`src/rtl/irq_flag_ctrl.sv`:
```
// rtl/irq_flag_ctrl.sv - IF flag register, fixed-priority arbiter and CPU irq/ack handshake
// Build option IRQ_SYNC_EN: 2-flop synchronizer on src_req for sources from another clock domain.
module irq_flag_ctrl #(
    parameter int N_SRC = 5,
    parameter int VEC_W = 3,
    parameter logic [N_SRC-1:0] INITIAL_IF = '0
) (
    input  logic             clk,
    input  logic             nreset,
    input  logic [N_SRC-1:0] src_req,
    input  logic [N_SRC-1:0] ie,
    input  logic             if_wr,
    input  logic [N_SRC-1:0] if_wdata,
    output logic [N_SRC-1:0] if_q,
    output logic             irq,
    output logic [VEC_W-1:0] vec,
    input  logic             ack
);

    typedef enum logic [1:0] {
        IDLE  = 2'd0,
        OFFER = 2'd1,
        DONE  = 2'd2
    } state_t;

    state_t           state;
    state_t           state_nx;
    logic [VEC_W-1:0] vec_nx;
    logic [N_SRC-1:0] s;
    logic [N_SRC-1:0] s_prev;
    logic [N_SRC-1:0] rise;
    logic [N_SRC-1:0] pend;
    logic [N_SRC-1:0] vec_sel;
    logic [N_SRC-1:0] if_nx;
    logic [VEC_W-1:0] win;
    logic             win_found;
    logic             pend_vec;
    logic             ack_clr;
    logic [1:0]       arm_cnt;
    logic             armed;

`ifdef IRQ_SYNC_EN
    localparam int ARM_EDGES = 3;
    logic [N_SRC-1:0] sync1;
    logic [N_SRC-1:0] sync2;

    always_ff @(posedge clk or posedge nreset) begin
        if (nreset) begin
            sync1 <= '0;
            sync2 <= '0;
        end else begin
            sync1 <= src_req;
            sync2 <= sync1;
        end
    end

    assign s = sync2;
`else
    localparam int ARM_EDGES = 1;

    assign s = src_req;
`endif

    // Rises are ignored until s_prev holds a real sample, so a source already high at reset release is not an edge.
    assign armed = (arm_cnt == 2'(ARM_EDGES));
    assign rise  = armed ? (s & ~s_prev) : '0;
    assign pend  = if_q & ie;

    always_comb begin
        win       = '0;
        win_found = 1'b0;
        vec_sel   = '0;
        for (int i = 0; i < N_SRC; i++) begin
            if (!win_found && pend[i]) begin
                win       = VEC_W'(i);
                win_found = 1'b1;
            end
            vec_sel[i] = (VEC_W'(i) == vec);
        end
        pend_vec = |(pend & vec_sel);
    end

    always_comb begin
        state_nx = state;
        vec_nx   = vec;
        ack_clr  = 1'b0;
        case (state)
            IDLE: begin
                if (pend != '0) begin
                    vec_nx   = win;
                    state_nx = OFFER;
                end
            end
            OFFER: begin
                if (ack) begin
                    ack_clr  = 1'b1;
                    state_nx = DONE;
                end else if (!pend_vec) begin
                    state_nx = IDLE;
                end
            end
            DONE: begin
                if (!ack) begin
                    state_nx = IDLE;
                end
            end
            default: state_nx = IDLE;
        endcase
    end

    // Set beats ack-clear beats CPU write beats hold.
    always_comb begin
        if_nx = if_q;
        for (int i = 0; i < N_SRC; i++) begin
            if (rise[i]) begin
                if_nx[i] = 1'b1;
            end else if (ack_clr && vec_sel[i]) begin
                if_nx[i] = 1'b0;
            end else if (if_wr) begin
                if_nx[i] = if_wdata[i];
            end
        end
    end

    always_ff @(posedge clk or posedge nreset) begin
        if (nreset) begin
            state   <= IDLE;
            vec     <= '0;
            irq     <= 1'b0;
            if_q    <= INITIAL_IF;
            s_prev  <= '0;
            arm_cnt <= '0;
        end else begin
            state  <= state_nx;
            vec    <= vec_nx;
            irq    <= (state_nx == OFFER);
            if_q   <= if_nx;
            s_prev <= s;
            if (!armed) begin
                arm_cnt <= arm_cnt + 2'd1;
            end
        end
    end

endmodule

```
`config.mk`:
```
export PLATFORM = asap7
export DESIGN_NAME = irq_flag_ctrl
export DESIGN_NICKNAME = d
export VERILOG_FILES = /design/src/rtl/irq_flag_ctrl.sv
export SDC_FILE = /design/constraint.sdc
export NUM_CORES = 1
export LEC_CHECK = 0
export BUFFER_PORTS_ARGS = -buffer_cell BUFx3_ASAP7_75t_R
export CAP_MARGIN = 20
export CORE_ASPECT_RATIO = 2
export CORE_MARGIN = 3
export CORE_UTILIZATION = 35
export CORNER = BC
export DETAILED_ROUTE_END_ITERATION = 10
export GPL_ROUTABILITY_DRIVEN = 0
export PLACE_DENSITY = 0.67
export SETUP_SLACK_MARGIN = 10.0
export SLEW_MARGIN = 10
export SYNTH_ARGS = -nofsm -noshare
export SYNTH_HDL_FRONTEND = slang
export SYNTH_SLANG_ARGS = --single-unit
```
`constraint.sdc`:
```
# times in ps, capacitances in fF
create_clock -name clk -period 210 [get_ports clk]
set_input_delay 21 -clock clk [delete_from_list [all_inputs] [get_ports clk]]
set_output_delay 21 -clock clk [all_outputs]
set_load 1 [all_outputs]
```
==> results of run 1 <==
[power groups by stage]
stage / combinational [mW] / sequential [mW] / clock, mW
final: 0.213 / 0.184 / 0.0908
after CTS: 0.215 / 0.184 / 0.0921
after global placement: 0.207 / 0.186 / 0
after global routing: 0.224 / 0.186 / 0.0948
after floorplan: 0.167 / 0.174 / 0
after detailed placement: 0.210 / 0.187 / 0
[final cells by class]
type / instances / area, um2
clock buffer: 4 / 0.452
tap: 62 / 1.81
multi-input combinational: 52 / 5.47
timing repair buffer: 38 / 3.16
tie: 17 / 0.744
sequential: 17 / 6.44
fill: 208 / 17.0
inverter: 19 / 1.05
[synth_stat cells (2+ instances only)]
cell | count | area share (%)
INVx1 | 14 | 4.6
INVx2 | 3 | 1.3
NOR2x1 | 6 | 4.0
DFFASRHQNx1 | 17 | 49
AO21x1 | 9 | 6.0
AOI22x1 | 2 | 2.2
NAND2x1 | 5 | 3.3
OA211x2 | 2 | 1.8
OR4x1 | 3 | 2.3
OR3x1 | 6 | 4.0
AO32x1 | 5 | 4.4
OAI21x1 | 2 | 1.8
AND2x2 | 2 | 1.3
OA21x2 | 2 | 1.5
[layer usage]
| layer | vias up | part of all wire [%] | GRT usage (%) | wire (um) |
|---|---|---|---|---|
| M2 | 560 | 29 | 4.12 | 96 |
| M1 | 404 | - | - | - |
| M4 | 18 | 11 | 1.79 | 38 |
| M6 | 0 | 0 | 0 | 0 |
| M3 | 61 | 50 | 5.61 | 168 |
| M7 | - | 0 | 0 | 0 |
| M5 | 0 | 9.3 | 1.87 | 31 |
[critical path: stages (launching register included)]
cell         delay (ps)
DFFASRHQNx1          73
NAND2x2              16
OR3x1                23
AO21x1               15
OA211x2              26
OAI21x1               9
[path summary, 6_finish.rpt]
path / from / end / slack [ps] / cells past startpoint
min reg2reg: s_prev[1]$_DFF_PP0_ / if_q[1]$_DFFE_PP0P_ / 42 / 1
min: nreset / state[1]$_DFF_PP0_ / 6 / 2
max: vec[2]$_DFFE_PP0P_ / irq$_DFF_PP0_ / 35 / 5
max in group asynchronous: nreset / vec[0]$_DFFE_PP0P_ / 184 / 2
max reg2reg: vec[2]$_DFFE_PP0P_ / irq$_DFF_PP0_ / 35 / 5
min in group clk: src_req[3] / s_prev[3]$_DFF_PP0_ / 8 / 3
[metrics by stage]
step	cells	utilization [%]
3_5_place_dp	194	49.4
3_3_place_gp	194	49.4
5_1_grt	209	52.9
4_1_cts	209	52.9
2_1_floorplan	107	-
6_report	209	52.9
[kinds of logic (layout without fill, tap and decap cells)]
group	after synthesis	in the layout	share of synthesized area [%]
buffers and inverters	21	61	9.59
DFF	17	17	48.7
other	1	17	0.331
and+or+nand+nor	26	26	18.6
AOI/OAI and AO/OA	25	25	21.5
xor gates and xnor gates	1	1	1.21
[registers in the layout, indices dropped and copies added, names as in the netlist]
| signal | cells |
|---|---|
| state | 1 |
| s_prev | 5 |
| arm_cnt | 2 |
| vec | 3 |
| irq | 1 |
| if_q | 5 |
==> out/qor.csv, run 1 <==
stage,metric,value,unit
power_and_ir_drop,vdd_drop_max,0.00874,V
critical_path,crit_fanout,6,
cells_and_area,drive_above_1_share,39.5,%
cells_and_area,layout.nets,167,
timing,worst_slack,35.2,ps
global_route,grt_usage,2.72,%
synthesis,ys_warn_count,1,
critical_path,worst_setup_path_end_kind,flip-flop,
routing,ant_nets,0,
global_route,overflow,0,
routing,viasPerCell,4.99,
clocking,cts_setup_buffers,0,
power_and_ir_drop,p_leak,8.51,nW
power_and_ir_drop,switching_share,38.0,%
clocking,clockBufferDepth,2,
critical_path,cp_data_required_time,231,ps
cells_and_area,final_cell_mix,"27 x BUFx3, 17 x DFFASRHQNx1, 17 x TIEHIx1",
synthesis,synth_top_flop_cell,DFFASRHQNx1,
floorplan,die-width,10.3,um
place,pre_cts_slack,39.4,ps
routing,wl_per_cell,1.60,um
synthesis,synth_cells,91,
routing,first_pass_iters,2,
clocking,htreeDepth,1,
floorplan,dieArea,152,um2
global_route,grt_max_degree,18,
power_and_ir_drop,p_sw,186,uW
global_route,grt_pass1_wl,520,um
status,status,completed,
power_and_ir_drop,power.density,25500,nW/um2
critical_path,critPathKind,reg -> reg,
critical_path,cp.arrival,195,ps
power_and_ir_drop,p_int,302,uW
synthesis,syn_area,13.2,um2
timing,setup_viol,0,
place,dpl.hpwl,288,um
floorplan,coreArea,36.2,um2
routing,drc_errors,0,
timing,maxSlewHeadroom,67.6,%
clocking,clk_pin_slew_worst_paths,22,ps
timing,fin_skew,2.39,ps
global_route,grt_pass1_vias,1067,
worst_hold_path,hold_class,in -> async,
timing,rsz0062_at_grt,false,
synthesis,async_reset_ff_share,100,%
critical_path,critPathLaunchType,flip-flop,
clocking,clockRootBuffer,BUFx2,
cells_and_area,area_growth,44.7,%
routing,totalWireLength,334,um
timing,period_minus_slack,175,ps
synthesis,avgSynthCellArea,0.145,um2
run,cap_violations,0,
timing,final-hold-violation-count,0,
routing,first_iter_violations,13,
floorplan,fp-row-count,31,
place,io_buffer_count,27,
timing,finalCritPeriodShare,83.3,%
cells_and_area,final_common_cell,BUFx3,
power_and_ir_drop,power,488,uW
power_and_ir_drop,clock_power_share,18.6,%
timing,drv_slew,0,
timing,hold_slack,5.95,ps
cells_and_area,design_area,19.1,um2
synthesis,ys_seq_area_share,48.7,%
timing,max_freq,5.72,GHz
clocking,worstSkewPairLatency,33,ps
clocking,clock_sinks,17,
floorplan,start_util,36.6,%
clocking,cts_tree,done,
cells_and_area,diodes,0,
timing,worstMarginPinSlew,104,ps
clocking,ctsHoldBuffers,11,
clocking,cts_buffers,3,
floorplan,die_h,14.7,um
place,dpl_cell_area,17.9,um2
synthesis,yosysUniqueCellTypes,27,
clocking,cts_resized,0,
synthesis,synth-seq-cells,17,
power_and_ir_drop,seqPwrFrac,37.7,%
power_and_ir_drop,p_comb_share,43.7,%
timing,tns,0,ps
floorplan,io_pins,28,
routing,via_count,1043,
(Power assumes the default switching activity.)
==> inputs of run 2 (changes only) <==
Settings changed: ABC_AREA set to 1.
Clock period 210 ps to 170 ps, I/O delays scaled along.
==> out/qor.csv, run 2 <==
stage,metric,value,unit,change
cells_and_area,n_fill_cell,239,,was 208
timing,hold_slack,4.08,ps,was 5.95 ps
timing,max_freq,6.59,GHz,was 5.72 GHz
synthesis,async_reset_ff_share,100,%,unchanged
timing,maxSlewHeadroom,68.4,%,was 67.6%
critical_path,worst_r2r_path_depth,6,,was 5
place,io_buffer_count,27,,unchanged
cells_and_area,drive_above_1_share,40.3,%,was 39.5%
routing,wl_per_cell,1.48,um,was 1.60 um
synthesis,synth_top_flop_cell,DFFASRHQNx1,,unchanged
cells_and_area,final_common_cell,BUFx3,,unchanged
critical_path,cp.arrival,172,ps,was 195 ps
clocking,htreeDepth,1,,unchanged
critical_path,timing.rr.end,irq$_DFF_PP0_,,unchanged
cells_and_area,stdcell_count,223,,was 209
synthesis,ys_top_cells_by_count,"17 x DFFASRHQNx1, 15 x NAND2x1, 12 x NOR2x1",,"was 17 x DFFASRHQNx1, 14 x INVx1, 9 x AO21x1"
floorplan,die-width,10.5,um,was 10.3 um
power_and_ir_drop,p_leak,9.69,nW,was 8.51 nW
timing,period_minus_slack,152,ps,was 175 ps
global_route,grt_usage,2.61,%,was 2.72%
worst_hold_path,hold_class,in -> async,,unchanged
global_route,grt_pass1_vias,1126,,"was 1,067"
global_route,overflow,0,,unchanged
synthesis,synth_cells,104,,was 91
timing,worstMarginPinSlew,101,ps,was 104 ps
floorplan,dieArea,159,um2,was 152 um2
synthesis,synth.most_common_cell,DFFASRHQNx1,,unchanged
clocking,clockBufferDepth,2,,unchanged
cells_and_area,layout.nets,179,,was 167
timing,final-hold-violation-count,0,,unchanged
clocking,cts_setup_buffers,0,,unchanged
synthesis,synthTopCellsByArea,"DFFASRHQNx1 45%, NAND2x1 9.1%, NOR2x1 7.3%",,"was DFFASRHQNx1 49%, AO21x1 6.0%, INVx1 4.6%"
critical_path,r2r_setup_slack,18,ps,was 35 ps
floorplan,die_h,15.1,um,was 14.7 um
timing,rsz0062_at_grt,false,,unchanged
synthesis,synth-seq-cells,17,,unchanged
run,cap_violations,0,,unchanged
routing,totalWireLength,329,um,was 334 um
timing,fin_skew,2.44,ps,was 2.39 ps
synthesis,syn_area,14.5,um2,was 13.2 um2
timing,tns,0,ps,unchanged
cells_and_area,largest_registers,"if_q: 5 flops, s_prev: 5 flops, vec: 3 flops",,unchanged
cells_and_area,diodes,0,,unchanged
clocking,worstSkewPairLatency,32,ps,was 33 ps
synthesis,ys_warn_count,1,,unchanged
clocking,cts_tree,done,,unchanged
clocking,clockRootBuffer,BUFx2,,unchanged
critical_path,cp_data_required_time,190,ps,was 231 ps
timing,setup_viol,0,,unchanged
synthesis,avgSynthCellArea,0.139,um2,was 0.145 um2
global_route,grt_pass1_wl,520,um,unchanged
routing,via_count,1024,,"was 1,043"
critical_path,critPathKind,reg -> reg,,unchanged
critical_path,r2r_start,vec[0]$_DFFE_PP0P_,,was vec[2]$_DFFE_PP0P_
routing,first_iter_violations,26,,was 13
global_route,grt_max_degree,18,,unchanged
floorplan,fp-row-count,32,,was 31
status,status,completed,,unchanged
cells_and_area,area_growth,39.5,%,was 44.7%
place,dp_cells,208,,was 194
clocking,cts_buffers,3,,unchanged
synthesis,synth_top_area_cell,DFFASRHQNx1,,unchanged
place,dpl.hpwl,282,um,was 288 um
clocking,clock_sinks,17,,unchanged
critical_path,worst_setup_path_end_kind,flip-flop,,unchanged
floorplan,coreArea,38.7,um2,was 36.2 um2
critical_path,crit_fanout,5,,was 6
power_and_ir_drop,power.density,28000,nW/um2,"was 25,500 nW/um2"
power_and_ir_drop,vdd_drop_max,0.00922,V,was 0.00874 V
floorplan,io_pins,28,,unchanged
routing,first_pass_iters,2,,unchanged
routing,viasPerCell,4.59,,was 4.99
synthesis,ys_seq_area_share,44.5,%,was 48.7%
cells_and_area,final_cell_mix,"27 x BUFx3, 17 x DFFASRHQNx1, 17 x TIEHIx1",,unchanged
critical_path,critPathLaunchType,flip-flop,,unchanged
floorplan,start_util,37.4,%,was 36.6%
routing,drc_errors,0,,unchanged
timing,finalCritPeriodShare,89.2,%,was 83.3%
synthesis,synth_top_area_share,44.5,%,was 48.7%
timing,drv_slew,0,,unchanged
synthesis,yosysUniqueCellTypes,23,,was 27
routing,ant_nets,0,,unchanged
clocking,clk_pin_slew_worst_paths,21,ps,was 22 ps
## run 2: worst max path at each step
stage / start / endpoint / slack, ps / cells past startpoint
after floorplan: if_q[3]$_DFFE_PP0P_ / vec[1]$_DFFE_PP0P_ / 29 / 7
after global placement: vec[0]$_DFFE_PP0P_ / irq$_DFF_PP0_ / 20 / 6
after detailed placement: vec[0]$_DFFE_PP0P_ / irq$_DFF_PP0_ / 22 / 6
after CTS: vec[0]$_DFFE_PP0P_ / irq$_DFF_PP0_ / 19 / 6
after global routing: vec[0]$_DFFE_PP0P_ / irq$_DFF_PP0_ / 15 / 6
final: vec[0]$_DFFE_PP0P_ / irq$_DFF_PP0_ / 18 / 6
## run 2: kinds of logic after synthesis
group                  Yosys count  synth area share, %
AND/OR/NAND/NOR                 49                 33.4
buffers and inverters           20                 9.06
AO/OA/AOI/OAI                   17                 12.7
flip-flops                      17                 44.5
other                            1                0.302
## run 2: layout make-up
cell class,instances,area (um2),area share (%)
Tap cell,64,1.87,9.24
Tie cell,17,0.744,3.68
Clock buffer,4,0.292,1.44
Inverter,17,1.01,4.98
Timing Repair Buffer,38,3.16,15.7
Multi-Input combinational cell,66,6.68,33.1
Sequential cell,17,6.44,31.9
## run 2: metal layers
layer	part of all wire, %	track usage [%]	vias up	wire length (um)
M7	0	0	-	0
M6	0	0	0	0
M5	9.7	1.72	0	32
M4	14	2.03	18	45
M3	50	5.33	47	163
M2	26	3.77	542	87
M1	-	-	417	-
## run 2: per-stage QoR
stage          total power, mW  area [um2]  utilization, %  worst slack (ps)
2_1_floorplan            0.429        15.2               -              28.6
3_3_place_gp             0.487        19.1            49.3              20.4
3_5_place_dp             0.489        19.1            49.3              21.8
4_1_cts                  0.571        20.2            52.1              18.6
5_1_grt                  0.590        20.2            52.1              15.0
6_report                 0.566        20.2            52.1              18.3
## run 2: where the power goes
part           total [mW]  internal, mW  leakage [nW]  switching, mW
clock network      0.0776        0.0315         0.174         0.0461
registers           0.214         0.169          2.00         0.0445
logic               0.274         0.126          7.52          0.148
total               0.566         0.327          9.69          0.238
## run 2: timing repair
action / CTS / global route
endpoints found under the hold margin: 6 / 0
setup endpoints to repair: 0 / 0
hold buffers: 11 / 0
resized for setup: 0 / 0
## run 2: critical path, cell delays in order, from the launching register on
cell and delay (ps):
DFFASRHQNx1 66, NAND2x1 15, NOR2x1 15, NAND2x1 10
NAND3x1 15, OAI21x1 9, NAND2x1 8
==> inputs of run 3 (changes only) <==
Settings changed: CORE_MARGIN 3 to 0.75.
==> out/qor.csv, run 3 (same netlist as run 2, synthesis figures left out) <==
stage,metric,value,unit,change
floorplan,die-width,6.05,um,was 10.5 um
worst_hold_path,hold_class,in -> async,,unchanged
place,dpl.hpwl,224,um,was 282 um
floorplan,die_h,10.6,um,was 15.1 um
clocking,clock_sinks,17,,unchanged
routing,wl_per_cell,1.16,um,was 1.48 um
cells_and_area,largest_registers,"if_q: 5 flops, s_prev: 5 flops, vec: 3 flops",,unchanged
routing,totalWireLength,262,um,was 329 um
floorplan,coreArea,40.4,um2,was 38.7 um2
timing,worstMarginPinSlew,104,ps,was 101 ps
critical_path,worst_setup_path_end_kind,flip-flop,,unchanged
floorplan,dieArea,64.1,um2,was 159 um2
routing,drc_errors,0,,unchanged
floorplan,io_pins,28,,unchanged
floorplan,start_util,35.8,%,was 37.4%
critical_path,critPathLaunchType,flip-flop,,unchanged
timing,fin_skew,2.57,ps,was 2.44 ps
cells_and_area,layout.nets,179,,unchanged
routing,via_count,996,,"was 1,024"
clocking,clk_pin_slew_worst_paths,22,ps,was 21 ps
critical_path,cp.arrival,176,ps,was 172 ps
clocking,cts_buffers,3,,unchanged
routing,viasPerCell,4.43,,was 4.59
timing,max_freq,6.51,GHz,was 6.59 GHz
place,io_buffer_count,27,,unchanged
cells_and_area,multiInputGateArea,6.68,um2,unchanged
run,cap_violations,0,,unchanged
clocking,worstSkewPairLatency,33,ps,was 32 ps
critical_path,critPathKind,reg -> reg,,unchanged
status,status,completed,,unchanged
routing,ant_nets,0,,unchanged
routing,first_pass_iters,2,,unchanged
timing,tns,0,ps,unchanged
global_route,grt_pass1_wl,456,um,was 520 um
timing,rsz0062_at_grt,false,,unchanged
power_and_ir_drop,p_leak,9.88,nW,was 9.69 nW
critical_path,cp_data_required_time,192,ps,was 190 ps
cells_and_area,final_common_cell,BUFx3,,unchanged
cells_and_area,area_growth,41.0,%,was 39.5%
critical_path,crit_fanout,5,,unchanged
timing,drv_slew,0,,unchanged
clocking,cts_tree,done,,unchanged
routing,first_iter_violations,2,,was 26
power_and_ir_drop,power.density,29300,nW/um2,"was 28,000 nW/um2"
floorplan,fp-row-count,33,,was 32
timing,maxSlewHeadroom,67.3,%,was 68.4%
clocking,clockRootBuffer,BUFx2,,unchanged
timing,period_minus_slack,154,ps,was 152 ps
clocking,htreeDepth,1,,unchanged
global_route,grt_pass1_vias,1141,,"was 1,126"
timing,final-hold-violation-count,0,,unchanged
timing,hold_slack,1.38,ps,was 4.08 ps
timing,finalCritPeriodShare,90.3,%,was 89.2%
cells_and_area,diodes,0,,unchanged
cells_and_area,seq_area,6.44,um2,unchanged
cells_and_area,drive_above_1_share,40.3,%,unchanged
cells_and_area,final_cell_mix,"27 x BUFx3, 17 x DFFASRHQNx1, 17 x TIEHIx1",,unchanged
power_and_ir_drop,vdd_drop_max,0.00716,V,was 0.00922 V
cells_and_area,n_fill_cell,225,,was 239
timing,setup_viol,0,,unchanged
clocking,clockBufferDepth,2,,unchanged
global_route,overflow,0,,unchanged
global_route,grt_max_degree,18,,unchanged
global_route,grt_usage,5.71,%,was 2.61%
-- run 3: cell count changes in the layout (fill, tap and decap cells not counted) --
cell	delta
BUFx2	-1
BUFx12	+1
-- run 3: through the flow --
stage	setup WS [ps]	std cells	total power [mW]	cell area (um2)	util (%)
global route	11.5	225	0.620	20.4	50.5
CTS	15.8	225	0.602	20.4	50.5
finish	16.5	225	0.599	20.4	50.5
floorplan	28.6	120	0.429	15.2	-
global placement	16.3	210	0.485	19.2	47.4
detailed placement	17.8	210	0.486	19.2	47.4
-- run 3: worst paths after layout --
| path | start | endpoint | slack [ps] | depth (start not counted) |
|---|---|---|---|---|
| setup / recovery | vec[0]$_DFFE_PP0P_ | irq$_DFF_PP0_ | 16 | 6 |
| hold / removal | nreset | state[1]$_DFF_PP0_ | 1 | 2 |
| setup reg to reg | vec[0]$_DFFE_PP0P_ | irq$_DFF_PP0_ | 16 | 6 |
| hold reg to reg | s_prev[3]$_DFF_PP0_ | if_q[3]$_DFFE_PP0P_ | 42 | 1 |
| max in group asynchronous | nreset | if_q[2]$_DFFE_PP0P_ | 148 | 2 |
| min in group clk | src_req[4] | s_prev[4]$_DFF_PP0_ | 4 | 3 |
-- run 3: final cells by class --
class / count / area share, %
Tie cell: 17 / 3.64
Timing Repair Buffer: 38 / 15.5
Inverter: 17 / 4.93
Tap cell: 66 / 9.43
Multi-Input combinational cell: 66 / 32.7
Clock buffer: 4 / 2.21
Sequential cell: 17 / 31.6
-- run 3: repair_timing --
item | in CTS | in global routing
endpoints found under the hold margin | 6 | 0
resized for setup | 0 | 0
setup buffers | 0 | 0
hold buffers | 11 | 0
-- run 3: layer usage --
layer  part of all wire (%)  GRT usage [%]  vias to the layer above  wire, um
M7                        0              0                        -         0
M4                      6.5           1.58                       15        17
M2                       29           9.19                      518        77
M1                        -              -                      417         -
M6                        0              0                        0         0
M3                       60           13.9                       46       158
M5                      3.8           2.53                        0        10
-- run 3: critical path, stage by stage, from the launching register on --
cell	delay, ps
DFFASRHQNx1	67
NAND2x1	15
NOR2x1	15
NAND2x1	11
NAND3x1	16
OAI21x1	9
NAND2x1	9
-- run 3: report_power, final --
part           internal [mW]  leakage [nW]  switching (mW)
registers              0.169          2.00          0.0439
clock network         0.0635         0.359          0.0492
logic                  0.126          7.52           0.147
total                  0.359          9.88           0.240
